### src/rtl/csr_encoder.sv
// csr_encoder: turns a row-major dense element stream into CSR value, column and row-pointer RAM writes.
// Optional feature: define CSR_MAXROW_EN to add the max_row_nnz output and its per-row counter.
module csr_encoder #(
    parameter int DATA_W = 32,
    parameter int ADDR_W = 14,
    parameter int NROWS  = 1120,
    parameter int NCOLS  = 1120
) (
    input  logic              clk,
    input  logic              reset,
    input  logic              start,
    input  logic              in_valid,
    output logic              in_ready,
    input  logic [DATA_W-1:0] in_data,
    output logic              val_we,
    output logic [ADDR_W-1:0] val_addr,
    output logic [DATA_W-1:0] val_din,
    output logic              col_we,
    output logic [ADDR_W-1:0] col_addr,
    output logic [DATA_W-1:0] col_din,
    output logic              row_we,
    output logic [ADDR_W-1:0] row_addr,
    output logic [DATA_W-1:0] row_din,
    output logic [ADDR_W:0]   nnz,
    output logic              done,
    output logic              overflow
`ifdef CSR_MAXROW_EN
    ,
    output logic [ADDR_W:0]   max_row_nnz
`endif
);

    localparam int ROW_W = (NROWS > 1) ? $clog2(NROWS) : 1;
    localparam int COL_W = (NCOLS > 1) ? $clog2(NCOLS) : 1;

    typedef enum logic [1:0] {
        S_IDLE,
        S_RUN,
        S_FLUSH,
        S_DONE
    } state_t;

    state_t             state;
    state_t             state_next;
    logic [ROW_W-1:0]   row_cnt;
    logic [COL_W-1:0]   col_cnt;
    logic               accept;
    logic               start_run;
    logic               last_col;
    logic               last_row;
    logic               is_nz;
    logic               store;

    assign in_ready  = (state == S_RUN);
    assign accept    = in_valid & in_ready;
    assign start_run = start & ((state == S_IDLE) | (state == S_DONE));
    assign last_col  = (col_cnt == COL_W'(NCOLS - 1));
    assign last_row  = (row_cnt == ROW_W'(NROWS - 1));
    assign is_nz     = (in_data != '0);
    // nnz[ADDR_W] set means nnz == 2**ADDR_W: the value RAM is full.
    assign store     = accept & is_nz & ~nnz[ADDR_W];

    // NOTE: reset here is synchronous, so it is only tested inside the clocked block.
    always_ff @(posedge clk) begin
        if (reset) state <= S_IDLE;
        else       state <= state_next;
    end

    // NOTE: state_next gets a default before the case so no path leaves it unassigned (no latch).
    always_comb begin
        state_next = state;
        case (state)
            S_IDLE:  if (start) state_next = S_RUN;
            S_RUN:   if (accept && last_row && last_col) state_next = S_FLUSH;
            S_FLUSH: state_next = S_DONE;
            S_DONE:  if (start) state_next = S_RUN;
            default: state_next = S_IDLE;
        endcase
    end

    // NOTE: all state below uses non-blocking assignments so every register sees pre-edge values.
    always_ff @(posedge clk) begin
        if (reset) begin
            row_cnt  <= '0;
            col_cnt  <= '0;
            nnz      <= '0;
            done     <= 1'b0;
            overflow <= 1'b0;
            val_we   <= 1'b0;
            val_addr <= '0;
            val_din  <= '0;
            col_we   <= 1'b0;
            col_addr <= '0;
            col_din  <= '0;
            row_we   <= 1'b0;
            row_addr <= '0;
            row_din  <= '0;
        end else begin
            val_we <= 1'b0;
            col_we <= 1'b0;
            row_we <= 1'b0;

            if (start_run) begin
                row_cnt  <= '0;
                col_cnt  <= '0;
                nnz      <= '0;
                done     <= 1'b0;
                overflow <= 1'b0;
            end

            if (accept) begin
                if (col_cnt == '0) begin
                    row_we   <= 1'b1;
                    row_addr <= ADDR_W'(row_cnt);
                    row_din  <= DATA_W'(nnz);
                end
                if (store) begin
                    val_we   <= 1'b1;
                    val_addr <= nnz[ADDR_W-1:0];
                    val_din  <= in_data;
                    col_we   <= 1'b1;
                    col_addr <= nnz[ADDR_W-1:0];
                    col_din  <= DATA_W'(col_cnt);
                    nnz      <= nnz + (ADDR_W + 1)'(1);
                end else if (is_nz) begin
                    overflow <= 1'b1;
                end
                if (last_col) begin
                    col_cnt <= '0;
                    row_cnt <= last_row ? '0 : row_cnt + ROW_W'(1);
                end else begin
                    col_cnt <= col_cnt + COL_W'(1);
                end
            end

            // Terminating pointer: nnz already includes the final element here.
            if (state == S_FLUSH) begin
                row_we   <= 1'b1;
                row_addr <= ADDR_W'(NROWS);
                row_din  <= DATA_W'(nnz);
                done     <= 1'b1;
            end
        end
    end

`ifdef CSR_MAXROW_EN
    logic [ADDR_W:0] row_nnz;
    logic [ADDR_W:0] row_total;

    assign row_total = row_nnz + (ADDR_W + 1)'(store);

    always_ff @(posedge clk) begin
        if (reset || start_run) begin
            row_nnz     <= '0;
            max_row_nnz <= '0;
        end else if (accept) begin
            if (last_col) begin
                row_nnz <= '0;
                if (row_total > max_row_nnz) max_row_nnz <= row_total;
            end else begin
                row_nnz <= row_total;
            end
        end
    end
`endif

endmodule
### config.mk
export PLATFORM = ihp-sg13g2
export DESIGN_NAME = csr_encoder
export DESIGN_NICKNAME = d
export VERILOG_FILES = /design/src/rtl/csr_encoder.sv
export SDC_FILE = /design/constraint.sdc
export NUM_CORES = 1
export LEC_CHECK = 0
export BUFFER_PORTS_ARGS = -buffer_cell sg13g2_buf_2
export CORE_MARGIN = 20
export CORE_UTILIZATION = 54
export DETAILED_ROUTE_END_ITERATION = 10
export GPL_ROUTABILITY_DRIVEN = 0
export GPL_TIMING_DRIVEN = 0
export PLACE_DENSITY = 0.83
export SYNTH_ARGS = -nofsm -noshare
export SYNTH_HDL_FRONTEND = slang
export SYNTH_SLANG_ARGS = --single-unit
### constraint.sdc
create_clock -name clk -period 1.4 [get_ports clk]
set_input_delay 0 -clock clk [delete_from_list [all_inputs] [get_ports clk]]
set_output_delay 0 -clock clk [all_outputs]
set_load 0.01 [all_outputs]
After elaboration in Yosys (flattened, before gate mapping). Index checks and enable logic that the tools add are counted.

$add $sub $neg: 3. $mul: 0. Divide/modulo/power cells: 0. $lt $le $gt $ge: 0. Equal/unequal tests: 7. Shift-type cells: 0. Muxes and demuxes: 29. Bitwise operators: 7. Reductions and logical operators: 16.

Operator list (number): $mux 11 (10); $mux 15 (6); $reduce_bool 32->1 (1); $add 11x1->11 const B (2); $eq 11x11->1 const B (2); $add 15x1->15 const B (1); $logic_not 11->1 (1); $mux 1 (10); $reduce_and 2->1 (4); $reduce_bool 2->1 (4); $pmux 2 s3 (1); $reduce_or 2->1 (3); $and 1x1->1 (4); $eq 2x2->1 const B (2); $mux 2 (2); $ne 2x1->1 const B (2); $eq 2x1->1 const B (1); $logic_and 1x1->1 (2); $logic_not 2->1 (1); $not 1->1 (2); $or 1x1->1 (1).

Bits in registers: 126. Latch bits: 0. RAM bits: 0. ROM bits: 0. Word-level logic and storage cells: 76. Memories kept: 0.

Longest topological paths before layout. Gate-level depths: netlist of run 1.

Word-level depth: 7. Mapped depth: 9. Mapped depth without buffers: 5.

Worst setup path before layout of run 1. Ideal clock, no wire load.

Path type: flip-flop to flip-flop. From: register col_cnt[0]. To: register row_addr[2]. Library setup time: 117 ps. Arrival: 1033 ps. Data required time: 1283 ps. Setup slack: 250 ps. Stages on the path, launching flop included: 9. Path buffers: 3. Period minus slack after synthesis: 1150 ps. Path through: dfrbpq_1 > buf_16 > nor4_2 > and3_1 > buf_2 > and2_2 > buf_8 > mux2_1 > and2_1.

Word-level cells in the longest chain between the ends: 2.

Ends and longest elaborated chain: start, declared (RTL line 46) `logic [COL_W-1:0] col_cnt;`; start signal, assigned (RTL line 132) `col_cnt <= col_cnt + COL_W'(1);`; $logic_not 11->1 (RTL line 112) `if (col_cnt == '0) begin`; $reduce_and 2->1 (no source line); end signal, assigned (RTL line 114) `row_addr <= ADDR_W'(row_cnt);`; end signal, assigned (RTL line 139) `row_addr <= ADDR_W'(NROWS);`; end, declared (RTL line 22) `output logic [ADDR_W-1:0] row_addr,`.

Every way passes these cells. A chain may end at the register's enable or synchronous reset.

Worst setup path after layout of run 1.
From: input port in_data[31]. To: register col_addr[4].

Word-level cells in the longest chain between the ends: 4.

Ends and longest elaborated chain: start, declared (RTL line 14) `input logic [DATA_W-1:0] in_data,`; $reduce_bool 32->1 (RTL line 59) `assign is_nz = (in_data != '0);`; $and 1x1->1 (2 in series) (RTL line 61) `assign store = accept & is_nz & ~nnz[ADDR_W];`; $reduce_and 2->1 (no source line); end signal, assigned (RTL line 122) `col_addr <= nnz[ADDR_W-1:0];`; end, declared (RTL line 19) `output logic [ADDR_W-1:0] col_addr,`.

Every way passes these cells.

==> out/metrics.yaml, run 1 <==
setup_viol: 0
vdd_drop_max_uv: 11770
synth.distinct_cells: 38
avgSynthCellArea_um2: 16.38
criticalPathCategory: "primary input to flip-flop"
synth_flop_cell: "dfrbpq_1"
metal2_length_um: 17350
grt_max_degree: 17
cellLeakagePower_nw: 399.6
crit_required_ns: 1.62
cp_max_fo: 8
clock_latency_ns: 0.37
arrival_ns: 1.61
max_freq_mhz: 717.7
drv_fanout: 1
wl_per_cell_um: 27.41
fin_hold_ws_ns: 0.03210
start_util_pct: 56.19
synth_warnings: 1
max_slew.worst_pin.slew_ns: 0.3242
core_um2: 21300
synth_area_um2: 11970
antenna_found_initial: 0
cts_tree: "done"
ios: 195
path_clk_slew_ns: 0.03
syn_to_final_growth_pct: 46.76
violations: "fanout limit"
multi_input_area_um2: 4605
drc: 0
fin_crit_sh_pct: 99.53
grt_usage_pct: 11.50
place_area_um2: 14840
synth_top_area_share_pct: 51.56
tns_ns: 0
ctsHtreeMaxLevel: 5
final_common_cell: "buf_2"
layout.cells.most_common_list: "164 x buf_2, 154 x nand2_1, 126 x tiehi"
die_area_um2: 35680
critical_path.startpoint_type: "primary input"
layout_setup_ws_ns: 0.006648
clock_skew_ns: 0.01594
worst_hold_path_type: "primary input to flip-flop"
hpwl_um: 22080
die_width_um: 188.9
portBuffers: 152
final_cell_area_um2: 17570
fin_crit_ns: 1.393
cts-root-buf: "buf_8"
vias: 6540
grt_pass1_vias: 6454
vias_per_cell: 5.482
ys_seq_elements: 126
drtIter0Drc: 483
clockBufferDepth: 3
slew_viol_final: 0
synthCells: 731
fp-row-count: 38
gr-total-overflow: 0
taps: 0
first_pass_iters: 4
ys_seq_area_share_pct: 51.56
outcome: "finished, violations left"
fin_util_pct: 82.46
rrSetupSlack_ns: 0.02
metal4_length_um: 1898
fill_cells: 754
grt_first_pass_wirelength_um: 46970
synth.area.top_cells: "dfrbpq_1 52%, nand2_1 9.8%, a21oi_1 7.4%, buf_1 4.3%, mux2_1 3.3%"
die_y_um: 188.9
cp-end-kind: "flip-flop"
detail-route-antenna-nets: 0
diodes: 0
fin_nets: 1229
regArea_um2: 6178
maxCapViolCount: 0
p_per_area_nw_per_um2: 589.4
synth_top_cell_by_area: "dfrbpq_1"
routed_wirelength_um: 32700
hold_viol_final: 0
wl_metal3_um: 13430
cts_sinks: 126
layout-drive-gt1-share_pct: 26.40
dpl_worst_slack_ns: -0.4079
numCtsBuffers: 49
slew_headroom_pct: 87.07
-- synthesized netlist by cell type (15+ instances only) --
library cell	number
nor2_1	33
and2_1	17
mux2_1	22
dfrbpq_1	126
inv_1	19
a21oi_1	97
nand4_1	16
nand2_1	162
nor3_1	24
buf_8	15
o21ai_1	20
buf_1	71
-- stage by stage --
stage	std cells	total power, mW
global placement	1048	5.430
global route	1193	10.61
finish	1193	10.36
detailed placement	1088	5.465
CTS	1179	10.25
floorplan	896	5.284
-- routing by layer --
layer   share of wire [%]  up-vias  global-route usage [%]
Metal1                  -     3261                       -
Metal2                 53     3004                   30.23
Metal3                 41      271                   17.04
Metal4                5.8        4                  0.2859
Metal5              0.046        -                       0
-- power breakdown --
part / switching [mW] / internal (mW) / total [mW]
Clock: 1.37 / 3.38 / 4.75
Combinational: 0.345 / 0.289 / 0.634
Sequential: 0.0215 / 4.95 / 4.97
Total: 1.74 / 8.62 / 10.4
-- flip-flops by register name, summed over array words and instances, names as in the netlist, 2 cells and up --
| name | cells |
|---|---|
| row_addr | 11 |
| val_din | 32 |
| col_cnt | 11 |
| state | 2 |
| row_din | 15 |
| row_cnt | 11 |
| nnz | 15 |
| col_din | 11 |
| col_addr | 14 |
-- what timing repair did --
item,4_1_cts,5_1_grt
hold endpoints to repair,36,0
gates resized for setup,28,62
pin swaps,4,16
setup buffers,7,17
hold buffers,34,0
endpoints found under the setup margin,85,96
-- critical path, cell delays in order --
cell and delay [ns]:
dlygate4sd3_1 0.36, buf_2 0.09, nor4_2 0.20, and4_1 0.28, a21o_2 0.15, buf_8 0.10
buf_8 0.08, buf_2 0.12, nand2_1 0.08, a21oi_1 0.14
-- cells by family (layout without fill, tap and decap cells) --
family	Yosys count	count (layout)	share of synthesized area, %
multiplexers	22	22	3.334
other	2	167	0.1212
buffers and inverters	129	426	10.75
XOR/XNOR	2	2	0.2425
AO/OA/AOI/OAI	124	124	9.654
flip-flops	126	126	51.56
AND/OR/NAND/NOR	326	326	24.34
-- cell type report --
type                    instances  share of cell area [%]
multi-input cells             474                   26.21
flip-flops and latches        126                   35.16
repair buffers                249                   15.72
tie cells                     167                   6.899
inverters                      19                  0.5887
clock buffers                  49                   8.561
clock inverters                 2                 0.06196
plain buffers                 107                   6.795
-- worst paths after layout --
kind                     from     endpoint  depth (start not counted)
setup reg to reg   col_cnt[8]   row_cnt[4]                          9
hold reg to reg    row_din[0]   row_din[0]                          2
hold / removal       in_valid   col_cnt[2]                          5
setup / recovery  in_data[31]  col_addr[4]                         10
(Power assumes the default switching activity.)
==> run 2: changes to the inputs <==
==> config.mk (replaced) <==
export PLATFORM = ihp-sg13g2
export DESIGN_NAME = csr_encoder
export DESIGN_NICKNAME = d
export VERILOG_FILES = /design/src/rtl/csr_encoder.sv
export SDC_FILE = /design/constraint.sdc
export NUM_CORES = 1
export LEC_CHECK = 0
export BUFFER_PORTS_ARGS = -buffer_cell sg13g2_buf_1
export CORE_ASPECT_RATIO = 1.4
export CORE_MARGIN = 20
export CORE_UTILIZATION = 45
export DETAILED_ROUTE_END_ITERATION = 10
export GPL_ROUTABILITY_DRIVEN = 0
export GPL_TIMING_DRIVEN = 0
export PLACE_DENSITY = 0.7
export SYNTH_ARGS = -nofsm -noshare
export SYNTH_HDL_FRONTEND = slang
export SYNTH_SLANG_ARGS = --single-unit
==> run 2 against run 1 <==
- the run still ends with fanout limit unresolved
- cell area is 1.8% lower
- register-to-register slack better by 0.05 ns
- final cell count hardly changed
- non-clock buffer count is 1 lower
- critical path depth shrank 2
- via count fell by 6.2%
- combinational power fell by 6.5%
- maximum frequency increased by 4.8%
- hold slack gained 0.16 ns
- largest power group unchanged
- highest routed layer is now Metal4
==> out/metrics.yaml, run 2 (synthesized netlist as in run 1, its figures left out) <==
cts-root-buf: "buf_8"
p_int_mw: 8.604
p_clk_share_pct: 45.9
rrSetupSlack_ns: 0.07
rr_worst_depth: 8
vdd_drop_max_uv: 9421
taps: 0
max_freq_mhz: 751.9
comb_power_share_pct: 5.8
cp-end-kind: "flip-flop"
ios: 195
clockBufferDepth: 3
crit_required_ns: 1.65
fin_nets: 1228
rsz0062_at_grt: "true"
metal2_length_um: 15570
cellLeakagePower_nw: 670.9
wl_metal3_um: 12170
arrival_ns: 1.58
diodes: 0
hold_depth: 4
maxCapViolCount: 0
portBuffers: 152
antenna_found_initial: 0
cp_max_fo: 8
hold_viol_final: 0
ctsHtreeMaxLevel: 5
largest_register_ffs: 32
die_area_um2: 41440
layout.cells.most_common_list: "258 x buf_1, 154 x nand2_1, 126 x tiehi"
outcome: "finished, violations left"
grt_usage_pct: 9.308
vias: 6135
path_clk_slew_ns: 0.03
metal4_length_um: 987
die_width_um: 177.9
fin_util_pct: 66.50
violations: "fanout limit"
worst_hold_path_type: "primary input to flip-flop"
fin_hold_ws_ns: 0.1930
slew_viol_final: 0
min_from: "in_data[23]"
layout-drive-gt1-share_pct: 13.00
wl_per_cell_um: 24.10
routed_wirelength_um: 28720
p_per_area_nw_per_um2: 595.5
clock_skew_ns: 0.01976
cts_tree: "done"
largestRegisters: "val_din x32, nnz x15, row_din x15"
setup_viol: 0
drc: 0
r2r_start: "col_cnt[5]"
drtIter0Drc: 280
start_util_pct: 46.14
die_y_um: 233.0
critical_path.startpoint_type: "flip-flop"
gr-total-overflow: 0
cts_sinks: 126
vias_per_cell: 5.147
fin_crit_ns: 1.330
grt_pass1_vias: 6094
fin_crit_sh_pct: 95.00
seqPwrFrac_pct: 48.3
core_um2: 25950
hpwl_um: 21930
hold_path_end: "val_din[23]"
drv_fanout: 1
fp-row-count: 50
netSwitchingPower_mw: 1.670
first_pass_iters: 5
grt_first_pass_wirelength_um: 43380
max_slew.worst_pin.slew_ns: 0.2986
swShare_pct: 16.26
clock_latency_ns: 0.37
slew_headroom_pct: 88.09
numCtsBuffers: 49
final_common_cell: "buf_1"
grt_max_degree: 17
largest-register: "val_din"
r2r_end: "row_cnt[8]"
detail-route-antenna-nets: 0
criticalPathCategory: "flip-flop to flip-flop"
syn_to_final_growth_pct: 44.13
## run 2: changes by cell type in the layout (fill, tap and decap cells not counted), moves of 2 or more
cell     previous run  this run
buf_8              57        59
a21oi_1            88        92
nor3_2              6         4
nor3_1             22        24
buf_2             164        15
buf_1             108       258
buf_4              20        15
a21oi_2            11         7
## run 2: area by class of cell
class | count | area (µm²)
fill | 1254 | 8691
multi-input combinational | 474 | 4563
inverter | 19 | 103.4
sequential | 126 | 6178
tie | 167 | 1212
buffer | 108 | 1228
clock buffer | 49 | 1504
clock inverter | 2 | 10.89
timing repair buffer | 247 | 2455
## run 2: routing by layer
| layer | GRT usage, % | part of all wire (%) | up-vias |
|---|---|---|---|
| Metal5 | 0 | 0 | - |
| Metal1 | - | - | 3259 |
| Metal3 | 13.87 | 42 | 159 |
| Metal2 | 24.41 | 54 | 2717 |
| Metal4 | 0.06476 | 3.4 | 0 |
## run 2: critical path: stages (launching register included)
cell and delay (ns):
dfrbpq_1 0.23, nor3_2 0.15, and4_1 0.19, buf_2 0.10, buf_8 0.08, buf_4 0.10, nand4_1 0.14, mux2_1 0.17
nor2_2 0.04
## run 2: how the worst max path moves through the flow
stage	endpoint	startpoint	depth (start not counted)	slack, ns
floorplan	row_addr[2]	col_cnt[0]	8	0.25
global route	row_cnt[8]	col_cnt[8]	9	-0.04
CTS	col_addr[11]	state[1]	10	0.0006
detailed placement	col_din[5]	state[0]	11	-0.43
global placement	col_din[5]	state[0]	8	0.15
finish	row_cnt[8]	col_cnt[5]	8	0.07
## run 2: metrics by stage
step           cell area, µm²  TNS [ns]  total power [mW]  std cells  worst slack, ns
6_report                17250         0             10.27       1192          0.06999
5_1_grt                 17250   -0.2001             10.56       1192         -0.04017
4_1_cts                 16770         0             10.25       1176        0.0005764
3_5_place_dp            14560    -14.57             5.446       1088          -0.4258
3_3_place_gp            14270         0             5.415       1048           0.1455
2_1_floorplan           13170         0             5.284        896           0.2496
## run 2: timing repair
item | 4_1_cts | 5_1_grt
setup buffers | 3 | 17
resized for setup | 31 | 49
endpoints found under the hold margin | 36 | 0
setup endpoints to repair | 87 | 99
hold buffers | 35 | 0
pin swaps | 3 | 11
## run 2: power groups by stage
stage	Sequential, mW	Clock, mW	Combinational [mW]
after floorplan	5.01	0	0.276
after global placement	5.00	0	0.415
after detailed placement	5.00	0	0.443
after CTS	4.97	4.76	0.521
after global routing	4.97	4.94	0.650
final	4.97	4.72	0.593
==> run 3: changes to the inputs <==
--- a/config.mk
+++ b/config.mk
@@ -13,6 +13,7 @@
 export GPL_ROUTABILITY_DRIVEN = 0
 export GPL_TIMING_DRIVEN = 0
 export PLACE_DENSITY = 0.7
+export REMOVE_ABC_BUFFERS = 1
 export SYNTH_ARGS = -nofsm -noshare
 export SYNTH_HDL_FRONTEND = slang
 export SYNTH_SLANG_ARGS = --single-unit
==> run 3 against run 2 <==
- the run still ends with fanout limit unresolved
- combinational power down 23%
- register-to-register slack worse by 0.02 ns
- critical path type unchanged
- clock skew up 0.0053 ns
- sequential cell count unchanged
==> out/metrics.yaml, run 3 (synthesized netlist as in run 1, its figures left out) <==
outcome: "finished, violations left"
violations: "fanout limit"
hold_path_end: "nnz[2]"
p_per_area_nw_per_um2: 643.1
wl_per_cell_um: 25.17
critPathTopFamily: "simple AND/OR/NAND/NOR gates"
numCtsBuffers: 49
finalNonFillerCells: 1099
setup_viol: 0
r2r_start: "state[0]"
fin_crit_sh_pct: 96.27
cp_slowest_cell: "dfrbpq_2"
cp_cell_sequence: "nand3b_1 -> buf_4 -> buf_8 -> nor3_2 -> buf_8 -> and2_2 -> nand3b_1 -> a221oi_1"
cts_sinks: 126
layout-drive-gt1-share_pct: 10.10
fin_crit_ns: 1.348
slew_headroom_pct: 88.16
largestRegisters: "val_din x32, nnz x15, row_din x15"
vias_per_cell: 5.287
largest-register: "val_din"
rsz0062_at_grt: "true"
core_um2: 25950
criticalPathCategory: "flip-flop to flip-flop"
syn_to_final_growth_pct: 32.37
first_pass_iters: 4
fp-row-count: 50
vias: 5810
ctsHtreeMaxLevel: 5
hpwl_um: 20520
rr_worst_depth: 8
drtIter0Drc: 345
diodes: 0
min_from: "in_valid"
hold_depth: 5
maxCapViolCount: 0
cts_tree: "done"
grt_first_pass_wirelength_um: 41860
worst_hold_path_type: "primary input to flip-flop"
cp_max_fo: 7
drc: 0
routed_wirelength_um: 27660
cellLeakagePower_nw: 727.5
fin_nets: 1135
r2r_end: "row_cnt[6]"
rrSetupSlack_ns: 0.05
clock_latency_ns: 0.38
slew_viol_final: 0
taps: 0
max_freq_mhz: 742.0
worst-path-buf-inv: 3
dpl.cell_count: 1000
grt_max_degree: 17
ios: 195
critical_path.startpoint_type: "flip-flop"
detail-route-antenna-nets: 0
drv_fanout: 1
arrival_ns: 1.56
die_y_um: 233.0
largest_register_ffs: 32
vdd_drop_max_uv: 14120
clockBufferDepth: 3
crit_required_ns: 1.61
cts-root-buf: "buf_8"
slowest_delay_ns: 0.20
fin_util_pct: 61.08
hold_viol_final: 0
grt_pass1_vias: 5878
antenna_found_initial: 0
max_slew.worst_pin.slew_ns: 0.2968
gr-total-overflow: 0
start_util_pct: 46.14
grt_usage_pct: 8.960
layout.cells.most_common_list: "204 x buf_1, 162 x nand2_1, 126 x tiehi"
path_clk_slew_ns: 0.03
final_common_cell: "buf_1"
clock_skew_ns: 0.02503
finalPower_mw: 10.19
die_area_um2: 41440
die_width_um: 177.9
cp-end-kind: "flip-flop"
portBuffers: 153
run 3: report_power, final:
part / internal, mW / switching (mW) / total (mW)
registers: 4.95 / 0.0178 / 4.96
logic: 0.165 / 0.291 / 0.456
clock network: 3.39 / 1.39 / 4.77
run 3: area by class of cell:
cell class,instances,area [µm²]
tie cells,167,1212
repair buffers,262,2313
flip-flops and latches,126,6178
clock buffers,49,1504
clock inverters,2,10.89
inverters,19,103.4
multi-input cells,474,4525
fillers,1343,10100
run 3: metal layers:
metal / up-vias / track usage, % / wire length (µm) / share of wire (%)
Metal5: - / 0 / 0 / 0
Metal4: 0 / 0 / 714 / 2.6
Metal3: 98 / 13.47 / 12120 / 44
Metal2: 2651 / 23.41 / 14830 / 54
Metal1: 3061 / - / - / -
run 3: worst max-delay path by stage:
stage,startpoint,to,slack [ns],cells after the start
floorplan,state[0],nnz[1],-0.46,5
global placement,reset,row_addr[9],-1.43,3
detailed placement,state[0],val_din[31],-0.33,9
CTS,in_data[24],val_din[27],0.007,9
global route,state[0],row_cnt[6],-0.02,8
finish,state[0],row_cnt[6],0.05,8
run 3: stage by stage:
stage,setup TNS (ns),worst slack (ns),hold slack [ns],instance area [µm²]
after global placement,-134.96,-1.430,0.1904,13100
after detailed placement,-14.67,-0.3314,0.1905,13540
after global routing,-0.02573,-0.02241,0.05127,15850
after floorplan,-24.84,-0.4620,0.05272,11990
final,0,0.05227,0.04888,15850
after CTS,0,0.007132,0.04883,15700
run 3: tightest hold or removal path, delay by kind of cell:
family        cells  cell delay, ns
simple gates      2            0.11
mux               1            0.09
buf+inv           2            0.15
run 3: timing repair:
item | CTS | global route
hold buffers | 33 | 0
resized for setup | 26 | 19
endpoints found under the hold margin | 34 | 0
setup buffers | 5 | 12
gates cloned | 0 | 0
endpoints found under the setup margin | 93 | 61
pin swaps | 2 | 8
